===== config.mk =====
export PLATFORM = asap7
export DESIGN_NAME = fei4_deser
export DESIGN_NICKNAME = d
export VERILOG_FILES = /design/src/rtl/fei4_deser_pkg.sv /design/src/rtl/tmr_vote.sv /design/src/rtl/fei4_deser.sv
export SDC_FILE = /design/constraint.sdc
export NUM_CORES = 1
export LEC_CHECK = 0
export BUFFER_PORTS_ARGS = -buffer_cell BUFx2_ASAP7_75t_R
export CORE_MARGIN = 1
export CORE_UTILIZATION = 30
export CORNER = WC
export CTS_CLUSTER_SIZE = 12
export DETAILED_ROUTE_END_ITERATION = 10
export GPL_TIMING_DRIVEN = 0
export PLACE_DENSITY_LB_ADDON = 0.1
export SYNTH_ARGS = -nofsm -noshare
export SYNTH_HDL_FRONTEND = slang
export SYNTH_SLANG_ARGS = --single-unit

===== constraint.sdc =====
# times in ps, capacitances in fF
create_clock -name clk -period 725 [get_ports clk]
set_input_delay 181.25 -clock clk [delete_from_list [all_inputs] [get_ports clk]]
set_output_delay 181.25 -clock clk [all_outputs]
set_load 1 [all_outputs]

===== src/rtl/fei4_deser_pkg.sv =====
// fei4_deser shared types and constants.
// K28.5 comma codes and the alignment FSM state encoding.
package fei4_deser_pkg;

  localparam int WORD_W = 10;

  localparam logic [WORD_W-1:0] K28_5_RDN = 10'h0FA;
  localparam logic [WORD_W-1:0] K28_5_RDP = 10'h305;

  typedef enum logic [1:0] {
    HUNT    = 2'd0,
    LOCKING = 2'd1,
    LOCKED  = 2'd2
  } state_t;

  function automatic logic [3:0] sat_inc(input logic [3:0] v);
    return (v == 4'hF) ? v : v + 4'd1;
  endfunction

endpackage


===== src/rtl/tmr_vote.sv =====
// Bitwise 2-of-3 majority voter.
// One instance per triplicated register group.
module tmr_vote #(
  parameter int W = 1
) (
  input  logic [W-1:0] a_i,
  input  logic [W-1:0] b_i,
  input  logic [W-1:0] c_i,
  output logic [W-1:0] y_o
);

  assign y_o = (a_i & b_i) | (a_i & c_i) | (b_i & c_i);

endmodule


===== src/rtl/fei4_deser.sv =====
// 8b10b serial deserializer with K28.5 comma alignment.
// FSM state and counters are triplicated and majority voted.
module fei4_deser
  import fei4_deser_pkg::*;
#(
  parameter int unsigned LOCK_CNT   = 4,
  parameter int unsigned UNLOCK_CNT = 3
) (
  input  logic              clk,
  input  logic              rst_n,
  input  logic              din,
  output logic [WORD_W-1:0] data_out,
  output logic              data_valid,
  output logic              is_comma,
  output logic              locked,
  output logic              realign
);

  localparam logic [3:0] LOCK_C   = 4'(LOCK_CNT);
  localparam logic [3:0] UNLOCK_C = 4'(UNLOCK_CNT);

  logic [WORD_W-1:0] sh_q;
  state_t            st_q0, st_q1, st_q2;
  logic [3:0]        bit_q0, bit_q1, bit_q2;
  logic [3:0]        good_q0, good_q1, good_q2;
  logic [3:0]        bad_q0, bad_q1, bad_q2;

  logic [1:0] st_raw;
  state_t     st_v, st_d;
  logic [3:0] bit_v, bit_d;
  logic [3:0] good_v, good_d;
  logic [3:0] bad_v, bad_d;

  logic hit, bnd, cap, rea;

  logic [WORD_W-1:0] dout_q;
  logic              valid_q, comma_q, locked_q, rea_q;

  tmr_vote #(.W(2)) u_vote_st (
    .a_i(st_q0), .b_i(st_q1), .c_i(st_q2), .y_o(st_raw)
  );
  tmr_vote #(.W(4)) u_vote_bit (
    .a_i(bit_q0), .b_i(bit_q1), .c_i(bit_q2), .y_o(bit_v)
  );
  tmr_vote #(.W(4)) u_vote_good (
    .a_i(good_q0), .b_i(good_q1), .c_i(good_q2), .y_o(good_v)
  );
  tmr_vote #(.W(4)) u_vote_bad (
    .a_i(bad_q0), .b_i(bad_q1), .c_i(bad_q2), .y_o(bad_v)
  );

  assign st_v = state_t'(st_raw);
  assign hit  = (sh_q == K28_5_RDN) || (sh_q == K28_5_RDP);
  assign bnd  = (bit_v == 4'd9);

  // All copies take the same voted next value, scrubbing any upset.
  always_ff @(posedge clk or negedge rst_n) begin
    if (!rst_n) begin
      sh_q    <= '0;
      st_q0   <= HUNT;
      st_q1   <= HUNT;
      st_q2   <= HUNT;
      bit_q0  <= '0;
      bit_q1  <= '0;
      bit_q2  <= '0;
      good_q0 <= '0;
      good_q1 <= '0;
      good_q2 <= '0;
      bad_q0  <= '0;
      bad_q1  <= '0;
      bad_q2  <= '0;
    end else begin
      sh_q    <= {sh_q[WORD_W-2:0], din};
      st_q0   <= st_d;
      st_q1   <= st_d;
      st_q2   <= st_d;
      bit_q0  <= bit_d;
      bit_q1  <= bit_d;
      bit_q2  <= bit_d;
      good_q0 <= good_d;
      good_q1 <= good_d;
      good_q2 <= good_d;
      bad_q0  <= bad_d;
      bad_q1  <= bad_d;
      bad_q2  <= bad_d;
    end
  end

  always_comb begin
    st_d   = st_v;
    bit_d  = bnd ? 4'd0 : bit_v + 4'd1;
    good_d = good_v;
    bad_d  = bad_v;
    unique case (st_v)
      HUNT: begin
        if (hit) begin
          bit_d  = 4'd0;
          good_d = 4'd1;
          st_d   = (LOCK_C == 4'd1) ? LOCKED : LOCKING;
        end
      end
      LOCKING: begin
        if (bnd) begin
          if (hit) begin
            good_d = sat_inc(good_v);
            if (good_d == LOCK_C) st_d = LOCKED;
          end
        end else if (hit) begin
          bit_d  = 4'd0;
          good_d = 4'd1;
        end
      end
      LOCKED: begin
        if (bnd) begin
          if (hit) bad_d = 4'd0;
        end else if (hit) begin
          bad_d = sat_inc(bad_v);
          if (bad_d == UNLOCK_C) begin
            st_d   = HUNT;
            good_d = 4'd0;
            bad_d  = 4'd0;
          end
        end
      end
      default: begin
        st_d   = HUNT;
        good_d = 4'd0;
        bad_d  = 4'd0;
      end
    endcase
  end

  always_comb begin
    cap = 1'b0;
    rea = 1'b0;
    unique case (st_v)
      HUNT: begin
        cap = hit;
        rea = hit;
      end
      LOCKING: begin
        cap = bnd || hit;
        rea = !bnd && hit;
      end
      LOCKED:  cap = bnd;
      default: cap = 1'b0;
    endcase
  end

  always_ff @(posedge clk or negedge rst_n) begin
    if (!rst_n) begin
      dout_q   <= '0;
      valid_q  <= 1'b0;
      comma_q  <= 1'b0;
      locked_q <= 1'b0;
      rea_q    <= 1'b0;
    end else begin
      if (cap) begin
        dout_q  <= sh_q;
        comma_q <= hit;
      end
      valid_q  <= cap;
      rea_q    <= rea;
      locked_q <= (st_d == LOCKED);
    end
  end

  assign data_out   = dout_q;
  assign data_valid = valid_q;
  assign is_comma   = comma_q;
  assign locked     = locked_q;
  assign realign    = rea_q;

endmodule

Word level (Yosys, flattened, before mapping)
Cells that the tools add are included.

word-level totals
  register bits after elaboration = 38
  input port bits = 3
  output and inout bits = 14
  word-level logic and storage cells = 69

cells by class
  add/subtract/negate cells = 3
  eq/ne operators = 10
  muxes and demuxes = 28
  bitwise logic cells = 12
  reductions and logical operators = 6

operators by type and width
  cell                                                   number
  2-to-1 mux 4 bit                                       15
  bitwise OR 4 bit                                       6
  case mux 4 bit (2 select lines)                        2
  2-to-1 mux 2 bit                                       7
  adder 4 x 1 -> 4 bit (second input constant)           3
  AND 4 bit                                              3
  equality test 4 bit (second input constant)            3
  case mux 4 bit (3 select lines)                        1
  equality test 10 bit (second input constant)           1
  equality test 10 x 8 -> 1 bit (second input constant)  1
  case mux 2 bit (3 select lines)                        1
  equality test 2 bit (second input constant)            2
  equality test 4 x 2 -> 1 bit (second input constant)   1
  equality test 4 x 3 -> 1 bit (second input constant)   1
  bitwise OR 2 bit                                       2
  case mux 1 bit (3 select lines)                        1
  AND 2 bit                                              1
  equality test 2 x 1 -> 1 bit (second input constant)   1
  logical NOT 2 bit                                      1
  logical OR 1 bit                                       2
  case mux 1 bit (2 select lines)                        1
  OR reduction 2 bit                                     1
  logical AND 1 bit                                      1
  logical NOT 1 bit                                      1

Depth between registers and ports, before layout
Gate-level depths: netlist of the first run.

  depth after elaboration = 11
  mapped depth = 7
  mapped depth without buffers = 5

By module
From an unflattened synthesis of the first run, not the netlist that was laid out.

second synthesis, totals
  cell total of the unflattened synthesis = 207
  area total of the unflattened synthesis = 29.568 um^2

modules (own cells, without submodules)
  module                     instances  cells each  area each (um^2)  seq. area each (um^2)
  fei4_deser                 1          193         27.731            14.026
  tmr_vote (u_vote_bad ...)  3          4           0.525             0.000
  tmr_vote (u_vote_st)       1          2           0.262             0.000

Worst setup path before layout of the first run
Ideal clock, no wire load.

  kind = register -> register
  from = register sh_q[2]
  to = register dout_q[0] (netlist: data_out[0])
  library setup time = 37.1 ps
  arrival time = 354.8 ps
  data required time = 687.9 ps
  slack = 333.0 ps
  stages on the path, launching flop included = 8
  path buffers = 2
  period minus slack after synthesis = 392.0 ps
  cells stage by stage = DFFASRHQNx1 NOR2x1 AND5x1 AO22x2 BUFx6f OAI21x1 BUFx6f AOI21x1

on the way
  cells in the longest elaborated chain, start to end = 4
  elaborated cells between the ends (all ways) = 5
  those cells by class = eq/ne: 2; mux: 1; reduce/logical: 2

RTL lines
  element                                                                       line               text
  from (decl)                                                                   fei4_deser.sv:22   logic [WORD_W-1:0] sh_q;
  from (signal assigned)                                                        fei4_deser.sv:73   sh_q <= {sh_q[WORD_W-2:0], din};
  equality test 10 x 8 -> 1 bit / equality test 10 bit (equally long branches)  fei4_deser.sv:53   assign hit = (sh_q == K28_5_RDN) || (sh_q == K28_5_RDP);
  logical OR 1 bit (*)                                                          fei4_deser.sv:53
  logical OR 1 bit                                                              fei4_deser.sv:142  cap = bnd || hit;
  case mux 1 bit (3 select lines) (*)                                           fei4_deser.sv:136  unique case (st_v)
  to (signal assigned)                                                          fei4_deser.sv:159  dout_q <= sh_q;
  to (decl)                                                                     fei4_deser.sv:36   logic [WORD_W-1:0] dout_q;

Every way passes the cells marked *; elsewhere a longest branch is shown, timed or not.
A chain may end at the register's enable or synchronous reset.

Worst setup path after layout of the first run
  from = register locked_q (netlist: locked)
  to = output port locked

RTL lines
  element                 line               text
  from (decl)             fei4_deser.sv:37   logic valid_q, comma_q, locked_q, rea_q;
  from (signal assigned)  fei4_deser.sv:164  locked_q <= (st_d == LOCKED);
  to (decl)               fei4_deser.sv:15   output logic locked,

No word-level cell between the ends.

==> results of run 1 <==
==> cells in the mapped netlist (3+ instances only) <==
library cell	number	share of area, %
OA21x2	6	2.2
DFFASRHQNx1	37	50
AND3x1	4	1.3
INVx1	33	5.2
OA211x2	12	5.0
NAND2x1	4	1.3
AO22x2	3	1.6
AND5x1	3	1.3
NOR2x1	4	1.3
OR3x1	6	1.9
INVx2	3	0.63
AOI21x1	12	5.0
AND2x2	8	2.5
BUFx2	6	1.6
AO21x1	16	5.0
==> sequential cells by signal, indices dropped and copies added, names as in the netlist <==
name,count
bit_q2,4
good_q2,4
st_q2,1
sh_q,10
data_out,10
bad_q2,4
realign,1
locked,1
is_comma,1
data_valid,1
==> final cells by class <==
type,instances,area (um^2),area share (%)
sequential,37,14.03,42.17
multi-input combinational,103,11.33,34.06
tap,70,2.041,6.138
inverter,36,1.618,4.866
tie,37,1.618,4.866
timing repair buffer,16,1.166,3.507
buffer,9,0.8456,2.543
clock buffer,6,0.4374,1.315
clock inverter,2,0.1750,0.5261
==> final timing paths <==
check,depth (start not counted),endpoint,start
max,2,locked,locked
min,1,sh_q[5],sh_q[4]
max reg2reg,7,data_out[7],sh_q[2]
min reg2reg,1,sh_q[5],sh_q[4]
max in group asynchronous,1,bad_q2[0],rst_n
min in group asynchronous,1,good_q2[2],rst_n
==> metrics by stage <==
step	std cells	hold WS, ps	power, mW	util, %
global placement	308	83.25	0.08106	36.14
finish	316	78.25	0.1046	36.82
global route	316	80.80	0.1097	36.82
detailed placement	308	84.43	0.08138	36.14
floorplan	222	80.28	0.07291	-
CTS	316	78.89	0.1060	36.82
==> power groups by stage <==
| stage | registers [mW] | clock network, mW | logic [mW] |
|---|---|---|---|
| detailed placement | 0.0521 | 0 | 0.0293 |
| global placement | 0.0520 | 0 | 0.0291 |
| CTS | 0.0509 | 0.0256 | 0.0294 |
| floorplan | 0.0511 | 0 | 0.0218 |
| global route | 0.0515 | 0.0268 | 0.0313 |
| finish | 0.0509 | 0.0248 | 0.0290 |
==> critical path, cell delays in order, from the launching register on <==
cell,delay (ps)
DFFASRHQNx1,130
INVx2,46
BUFx2,40
==> cells by family (layout without fill, tap and decap cells) <==
group / after synthesis / count (layout) / share of synthesized area, %
simple gates: 39 / 39 / 13.92
buf+inv: 45 / 69 / 8.844
fa+ha+maj: 1 / 1 / 0.4710
compound gates: 62 / 62 / 25.69
other cells: 1 / 37 / 0.1570
flops: 37 / 37 / 50.34
xor+xnor: 1 / 1 / 0.5756
==> layer usage <==
| metal | part of all wire, % | up-vias |
|---|---|---|
| M7 | 0 | - |
| M6 | 0 | 0 |
| M5 | 2.8 | 0 |
| M4 | 5.1 | 15 |
| M3 | 46 | 67 |
| M2 | 46 | 1131 |
| M1 | - | 727 |
==> impl_metrics.toml, run 1 <==
[status]
outcome = "completed"

[power_and_ir_drop]
combPwrFrac_pct = 27.7
swShare_pct = 35.15
power.density_nw_per_um2 = 3146
clkPwrFrac_pct = 23.7
seqPwrFrac_pct = 48.6
p_leak_nw = 353.0
p_int_mw = 0.06749
p_switching_mw = 0.03678
ir_drop_v = 0.0007014

[hold_path]
hold_class = "flip-flop to flip-flop"

[synth]
synth-seq-area-share_pct = 50.34
async_reset_ff_share_pct = 100.0
synth_ff_type = "DFFASRHQNx1"
yosys_register_bits = 37
syn_area_um2 = 27.86
yosys_warnings = 1
synth.avg_cell_area_um2 = 0.1498
synth_cell_type_count = 35
synth_cells = 186

[die]
die_h_um = 11.64
core-area_um2 = 90.32
die_x_um = 11.64
die-area_um2 = 135.4
io_pins = 17
start_util_pct = 30.85
row_count = 35

[detailed_routing]
drt-total-wl_um = 533
dr_wl_m3_um = 243
drc = 0
drt-pass1-iter-count = 2
via_per_inst = 6.139
vias = 1940
m2Wirelength_um = 246
wl_per_cell_um = 1.687
dr_wl_m4_um = 27
antenna_left = 0
drt_iter0_markers = 95

[clock_network]
ctsLongestPathBuffers = 2
clk_latency_ps = 81
ctsHtreeMaxLevel = 2
cts.sinks = 37
cts_buffers = 5
ctsHoldBuffers = 0
cts_setup_buffers = 0
clkSlewWorstSetupHoldPaths_ps = 59
cts_resized = 0
cts_tree = "done"
cts-root-buf = "BUFx2"

[sta]
hold_viol = 0
setup_slack_ps = 246.2
slew_violations = 0
min_period_over_period_pct = 66.04
min_period_ps = 478.8
setup_viol = 0
slew-limit-headroom_pct = 20.51
rsz0062_at_grt = "false"
fmax_mhz = 2089
tightestPinTransition_ps = 254.4
tns_ps = 0
finClkSkew_ps = 8.346

[grt]
grt_busiest_layer = "M2"
grt_max_degree = 38
grt_pass1_vias = 1756
grt_pass1_wl_um = 877
grtUsagem3_pct = 9.099
globalRouteOverflowTotal = 0
use_m4_pct = 1.508
grt_use_m2_pct = 12.64
globalRouteTotalUtil_pct = 5.079

[placed_design]
dpl.hpwl_um = 367.5
pre_cts_ws_ps = 296.9
place_area_um2 = 32.64
port_buffers = 16
place_congestion = 0.5492

[critical_path]
setup.worst_path.end_class = "output pin"
critPathKind = "flip-flop to output pin"
crit_arrival_ps = 298
path_max_fanout = 8
start_kind = "flip-flop"
critical_path_required_ps = 544
r2r_slack_ps = 294

[layout]
finalInstanceArea_um2 = 33.26
syn2layout_area_growth_pct = 19.36
antenna_cells = 0
final_nets = 248
drive_gt1_share_pct = 29.27
final_cell_mix = "DFFASRHQNx1, TIEHIx1, INVx1, BUFx2, AO21x1"
nFillCells = 493

[flow_run]
maxCapViolCount = 0
(Power assumes the default switching activity.)
==> inputs of run 2 (changes only) <==
==> constraint.sdc (replaced) <==
# times in ps, capacitances in fF
create_clock -name clk -period 400 [get_ports clk]
set_input_delay 100 -clock clk [delete_from_list [all_inputs] [get_ports clk]]
set_output_delay 100 -clock clk [all_outputs]
set_load 1 [all_outputs]
==> run 2 against run 1 <==
- the flow now finishes with violations (negative setup slack)
- count of clock-buffer cells in the layout unchanged
- via count grew 3.5%
- combinational power is 110% higher
- sequential share of layout area down 3.0 points
- total power increased by 86%
- non-clock buffer count increased by 26
- clock skew shrank 0.45 ps
- register-to-register slack worse by 310 ps
- setup slack got worse by 260 ps
- routed wire length increased by 3.8%
- first-iteration DRC count fell by 21%
- critical endpoint is now locked
- highest routed layer unchanged
==> impl_metrics.toml, run 2 (synthesis results as in run 1) <==
[clock_network]
clk_latency_ps = 81
cts-root-buf = "BUFx2"
cts.sinks = 37
ctsLongestPathBuffers = 2
clkSlewWorstSetupHoldPaths_ps = 59
cts_tree = "done"
ctsHtreeMaxLevel = 2
cts_buffers = 5

[hold_path]
worstHoldStart = "din"
hold_class = "input pin to flip-flop"

[critical_path]
start_kind = "flip-flop"
path_cells = "INVx1 > AND5x2 > AO22x2 > BUFx6f > AND5x2 > AO22x2"
slowest_stage = "DFFASRHQNx1"
crit_buf_inv = 2
slowest_delay_ps = 114
crit_family = "simple AND/OR/NAND/NOR gates"
path_max_fanout = 5
setup.worst_path.end_class = "flip-flop"
crit_arrival_ps = 472
startpoint = "sh_q[5]"
critPathKind = "flip-flop to flip-flop"
reg2reg_from = "sh_q[5]"
critical_path_required_ps = 454

[sta]
min_period_over_period_pct = 104.6
tns_ps = -205.8
slew_violations = 0
fmax_mhz = 2391
setup_viol = 18
hold_viol = 0
tightestPinTransition_ps = 258.5
slew-limit-headroom_pct = 19.23
hold_ws_ps = 35.57
finClkSkew_ps = 7.895
rsz0062_at_grt = "true"
setup_slack_ps = -18.25
min_period_ps = 418.2

[layout]
final_common_cell = "BUFx2"
fin_cells = 342
final_nets = 274
antenna_cells = 0
syn2layout_area_growth_pct = 28.52
drive_gt1_share_pct = 37.50
nFillCells = 506
final_cell_mix = "BUFx2, DFFASRHQNx1, TIEHIx1, INVx1, AO21x1"

[power_and_ir_drop]
ir_drop_v = 0.001367
power.density_nw_per_um2 = 5429
p_total_mw = 0.1944
p_leak_nw = 412.9

[detailed_routing]
dr_wl_m4_um = 33
wl_per_cell_um = 1.617
dr_wl_m3_um = 255
drt-total-wl_um = 553
drt_iter0_markers = 75
vias = 2007
via_per_inst = 5.868
drt-pass1-iter-count = 3
antenna_left = 0
drc = 0
topRoutingLayerUsed = "M5"
m2Wirelength_um = 249

[placed_design]
place_congestion = 0.5492
pre_cts_ws_ps = -28.09
dpl.hpwl_um = 367.5
dp.cells = 308
port_buffers = 16

[flow_run]
maxCapViolCount = 0

[grt]
grt_pass1_wl_um = 914
grt_max_degree = 38
grt_pass1_vias = 1835
globalRouteOverflowTotal = 0
globalRouteTotalUtil_pct = 5.287

[die]
io_pins = 17
die_h_um = 11.64
row_count = 35
core-area_um2 = 90.32
start_util_pct = 30.85
die_x_um = 11.64
die-area_um2 = 135.4

[status]
violations = "negative setup slack"
outcome = "finished, violations left"
-- run 2: cell count changes in the layout (fill, tap and decap cells not counted) --
cell,before,now
AO22x2,3,4
BUFx3,0,9
AO22x1,2,1
AND5x2,1,3
BUFx2,28,43
INVx2,3,4
AND5x1,3,1
INVx1,33,32
BUFx6f,2,4
-- run 2: per-layer routing --
| layer | vias up | track usage (%) |
|---|---|---|
| M6 | 0 | 0 |
| M1 | 779 | - |
| M2 | 1133 | 13.16 |
| M5 | 0 | 1.806 |
| M4 | 19 | 1.508 |
| M7 | - | 0 |
| M3 | 76 | 9.576 |
-- run 2: worst paths after layout --
check / to / slack [ps] / cells past startpoint
setup reg to reg: locked / -18 / 6
hold reg to reg: data_out[6] / 82 / 1
setup / recovery: locked / -18 / 6
min in group asynchronous: good_q2[2] / 56 / 1
hold / removal: sh_q[0] / 36 / 2
max in group asynchronous: sh_q[4] / 275 / 1
-- run 2: cell type report --
cell class                      count  area [um^2]  share of cell area [%]
Multi-Input combinational cell    103        11.69                   32.65
Sequential cell                    37        14.03                   39.17
Tie cell                           37        1.618                   4.520
Timing Repair Buffer               43        3.397                   9.487
Inverter                           36        1.633                   4.560
Buffer                              8       0.7873                   2.199
Clock inverter                      2       0.1750                  0.4886
Tap cell                           70        2.041                   5.700
Clock buffer                        6       0.4374                   1.221
-- run 2: timing repair --
| item | in CTS | in global routing |
|---|---|---|
| gates resized for setup | 5 | 4 |
| setup buffers | 16 | 9 |
| hold buffers | 0 | 1 |
| gates cloned | 1 | 0 |
| pin swaps | 3 | 5 |
| setup endpoints to repair | 25 | 26 |
| hold endpoints to repair | 0 | 1 |
-- run 2: report_power, final --
| part | internal, mW | switching, mW |
|---|---|---|
| clock | 0.0142 | 0.0303 |
| combinational | 0.0314 | 0.0279 |
| sequential | 0.0808 | 0.00937 |
-- run 2: stage by stage --
step                      area (um^2)  utilization (%)
after global routing            35.81            39.64
after CTS                       34.83            38.56
after detailed placement        32.64            36.14
after global placement          32.64            36.14
after floorplan                 29.44                -
final                           35.81            39.64
-- run 2: worst register-to-register path: cells and delay by family, from the launching register on --
family,cells,stage delay [ps]
flip-flops,1,114
buffers and inverters,2,65
AND/OR/NAND/NOR,2,129
AO/OA/AOI/OAI,2,84
==> inputs of run 3 (changes only) <==
--- a/config.mk
+++ b/config.mk
@@ -5,12 +5,12 @@
 export SDC_FILE = /design/constraint.sdc
 export NUM_CORES = 1
 export LEC_CHECK = 0
-export BUFFER_PORTS_ARGS = -buffer_cell BUFx2_ASAP7_75t_R
 export CORE_MARGIN = 1
 export CORE_UTILIZATION = 30
 export CORNER = WC
 export CTS_CLUSTER_SIZE = 12
 export DETAILED_ROUTE_END_ITERATION = 10
+export DONT_BUFFER_PORTS = 1
 export GPL_TIMING_DRIVEN = 0
 export PLACE_DENSITY_LB_ADDON = 0.1
 export SYNTH_ARGS = -nofsm -noshare
==> run 3 against run 2 <==
- the run still ends with negative setup slack unresolved
- sequential cell count is the same
- maximum frequency grew 0.56%
- sequential share of layout area grew 1.7 points
- design area shrank 4.2%
- setup slack gained 2.3 ps
- clock skew shrank 0.19 ps
- sequential power is essentially flat
- critical path type unchanged
- highest routed layer unchanged
- clock power grew 3%
- count of clock-buffer cells in the layout is the same
==> impl_metrics.toml, run 3 (synthesis results as in run 1) <==
[grt]
globalRouteTotalUtil_pct = 5.241
grt_pass1_vias = 1753
globalRouteOverflowTotal = 0
grt_max_degree = 38
grt_pass1_wl_um = 897

[clock_network]
ctsLongestPathBuffers = 2
clkSlewWorstSetupHoldPaths_ps = 58
cts.sinks = 37
cts_buffers = 5
clk_latency_ps = 81
ctsHtreeMaxLevel = 2
cts_tree = "done"
cts-root-buf = "BUFx2"

[critical_path]
critical_path_required_ps = 456
slowest_delay_ps = 119
path_cells = "BUFx3 > AND5x2 > AO22x2 > BUFx6f > BUFx6f > OA211x2 > AOI21x1"
critPathKind = "flip-flop to flip-flop"
crit_top_cell = "BUFx6f"
reg2reg_from = "sh_q[2]"
start_kind = "flip-flop"
crit_arrival_ps = 471
setup.worst_path.end_class = "flip-flop"
r2r_slack_ps = -16
reg2reg_depth = 7
r2r-end = "data_out[4]"
slowest_stage = "DFFASRHQNx1"
path_max_fanout = 5

[sta]
min_period_ps = 415.9
rsz0062_at_grt = "true"
hold_ws_ps = 6.325
setup_slack_ps = -15.90
hold_viol = 0
tightestPinTransition_ps = 101.7
slew_violations = 0
setup_viol = 20
min_period_over_period_pct = 104.0
fmax_mhz = 2404
slew-limit-headroom_pct = 68.22
finClkSkew_ps = 7.708

[die]
die-area_um2 = 135.4
start_util_pct = 30.85
die_x_um = 11.64
row_count = 35
core-area_um2 = 90.32
io_pins = 17
die_h_um = 11.64

[layout]
regArea_um2 = 14.03
antenna_cells = 0
multi_input_area_um2 = 11.68
syn2layout_area_growth_pct = 23.18
final_nets = 253
nFillCells = 489
finalInstanceArea_um2 = 34.32
drive_gt1_share_pct = 31.87
final_cell_mix = "DFFASRHQNx1, TIEHIx1, INVx1, BUFx2, AO21x1"

[detailed_routing]
m2Wirelength_um = 260
drt_iter0_markers = 40
dr_wl_m3_um = 259
dr_wl_m4_um = 25
drt-pass1-iter-count = 4
via_per_inst = 6.128
drc = 0
antenna_left = 0
drt-total-wl_um = 562
vias = 1967
wl_per_cell_um = 1.751

[placed_design]
dpl.hpwl_um = 367.5
port_buffers = 0
place_area_um2 = 31.48
place_congestion = 0.5367

[status]
outcome = "finished, violations left"
violations = "negative setup slack"

[power_and_ir_drop]
p_leak_nw = 376.4
p_int_mw = 0.1197
seqPwrFrac_pct = 48.2
ir_drop_v = 0.001510
swShare_pct = 35.79
power.density_nw_per_um2 = 5448
combPwrFrac_pct = 27.3
p_switching_mw = 0.06691
clkPwrFrac_pct = 24.5

[flow_run]
maxCapViolCount = 0

[hold_path]
hold_class = "input pin to asynchronous set/reset pin"
-- run 3: worst max path at each step --
stage                              to  cells past startpoint  slack [ps]     from
after global routing      data_out[1]                      7         -27  sh_q[9]
after CTS                 data_out[4]                      7         -16  sh_q[2]
final                     data_out[4]                      7         -16  sh_q[2]
after global placement    data_out[0]                      7         -33  sh_q[2]
after floorplan           data_out[0]                      7           8  sh_q[2]
after detailed placement  data_out[1]                      7         -29  sh_q[2]
-- run 3: power groups by stage --
| stage | clock (mW) | sequential, mW | combinational (mW) |
|---|---|---|---|
| 2_1_floorplan | 0 | 0.0926 | 0.0393 |
| 6_report | 0.0458 | 0.0902 | 0.0510 |
| 4_1_cts | 0.0468 | 0.0904 | 0.0515 |
| 3_5_place_dp | 0 | 0.0942 | 0.0434 |
| 5_1_grt | 0.0494 | 0.0914 | 0.0547 |
| 3_3_place_gp | 0 | 0.0942 | 0.0430 |
-- run 3: through the flow --
| step | setup WS, ps | std cells | setup TNS (ps) | total power [mW] | util (%) |
|---|---|---|---|---|---|
| 2_1_floorplan | 8.033 | 222 | 0 | 0.1319 | - |
| 3_3_place_gp | -33.14 | 292 | -454.1 | 0.1372 | 34.85 |
| 3_5_place_dp | -29.21 | 292 | -363.7 | 0.1376 | 34.85 |
| 4_1_cts | -15.60 | 316 | -147.4 | 0.1886 | 37.48 |
| 5_1_grt | -27.13 | 321 | -430.1 | 0.1955 | 38.00 |
| 6_report | -15.90 | 321 | -170.2 | 0.1870 | 38.00 |
-- run 3: layout make-up --
type,instances,area share [%]
Clock inverter,2,0.5098
Tap cell,70,5.947
Buffer,8,2.251
Sequential cell,37,40.87
Tie cell,37,4.715
Inverter,36,4.758
Multi-Input combinational cell,103,34.03
Clock buffer,6,1.274
Timing Repair Buffer,22,5.650
-- run 3: metal layers --
metal	global-route usage, %	share of wire (%)	vias to the layer above
M1	-	-	737
M2	13.14	46	1147
M3	9.190	46	65
M4	1.744	4.4	18
M5	1.837	3.0	0
M6	0	0	0
M7	0	0	-
-- run 3: what timing repair did --
item,CTS,global route
pin swaps,5,4
setup buffers,14,5
endpoints found under the setup margin,25,23
endpoints found under the hold margin,38,0
gates cloned,1,0
hold buffers,2,0
-- run 3: worst max-delay path, delay by kind of cell (launching register included) --
| family | cells | cell delay, ps |
|---|---|---|
| AND/OR/NAND/NOR | 1 | 43 |
| flip-flops | 1 | 119 |
| AO/OA/AOI/OAI | 3 | 122 |
| buffers and inverters | 3 | 106 |
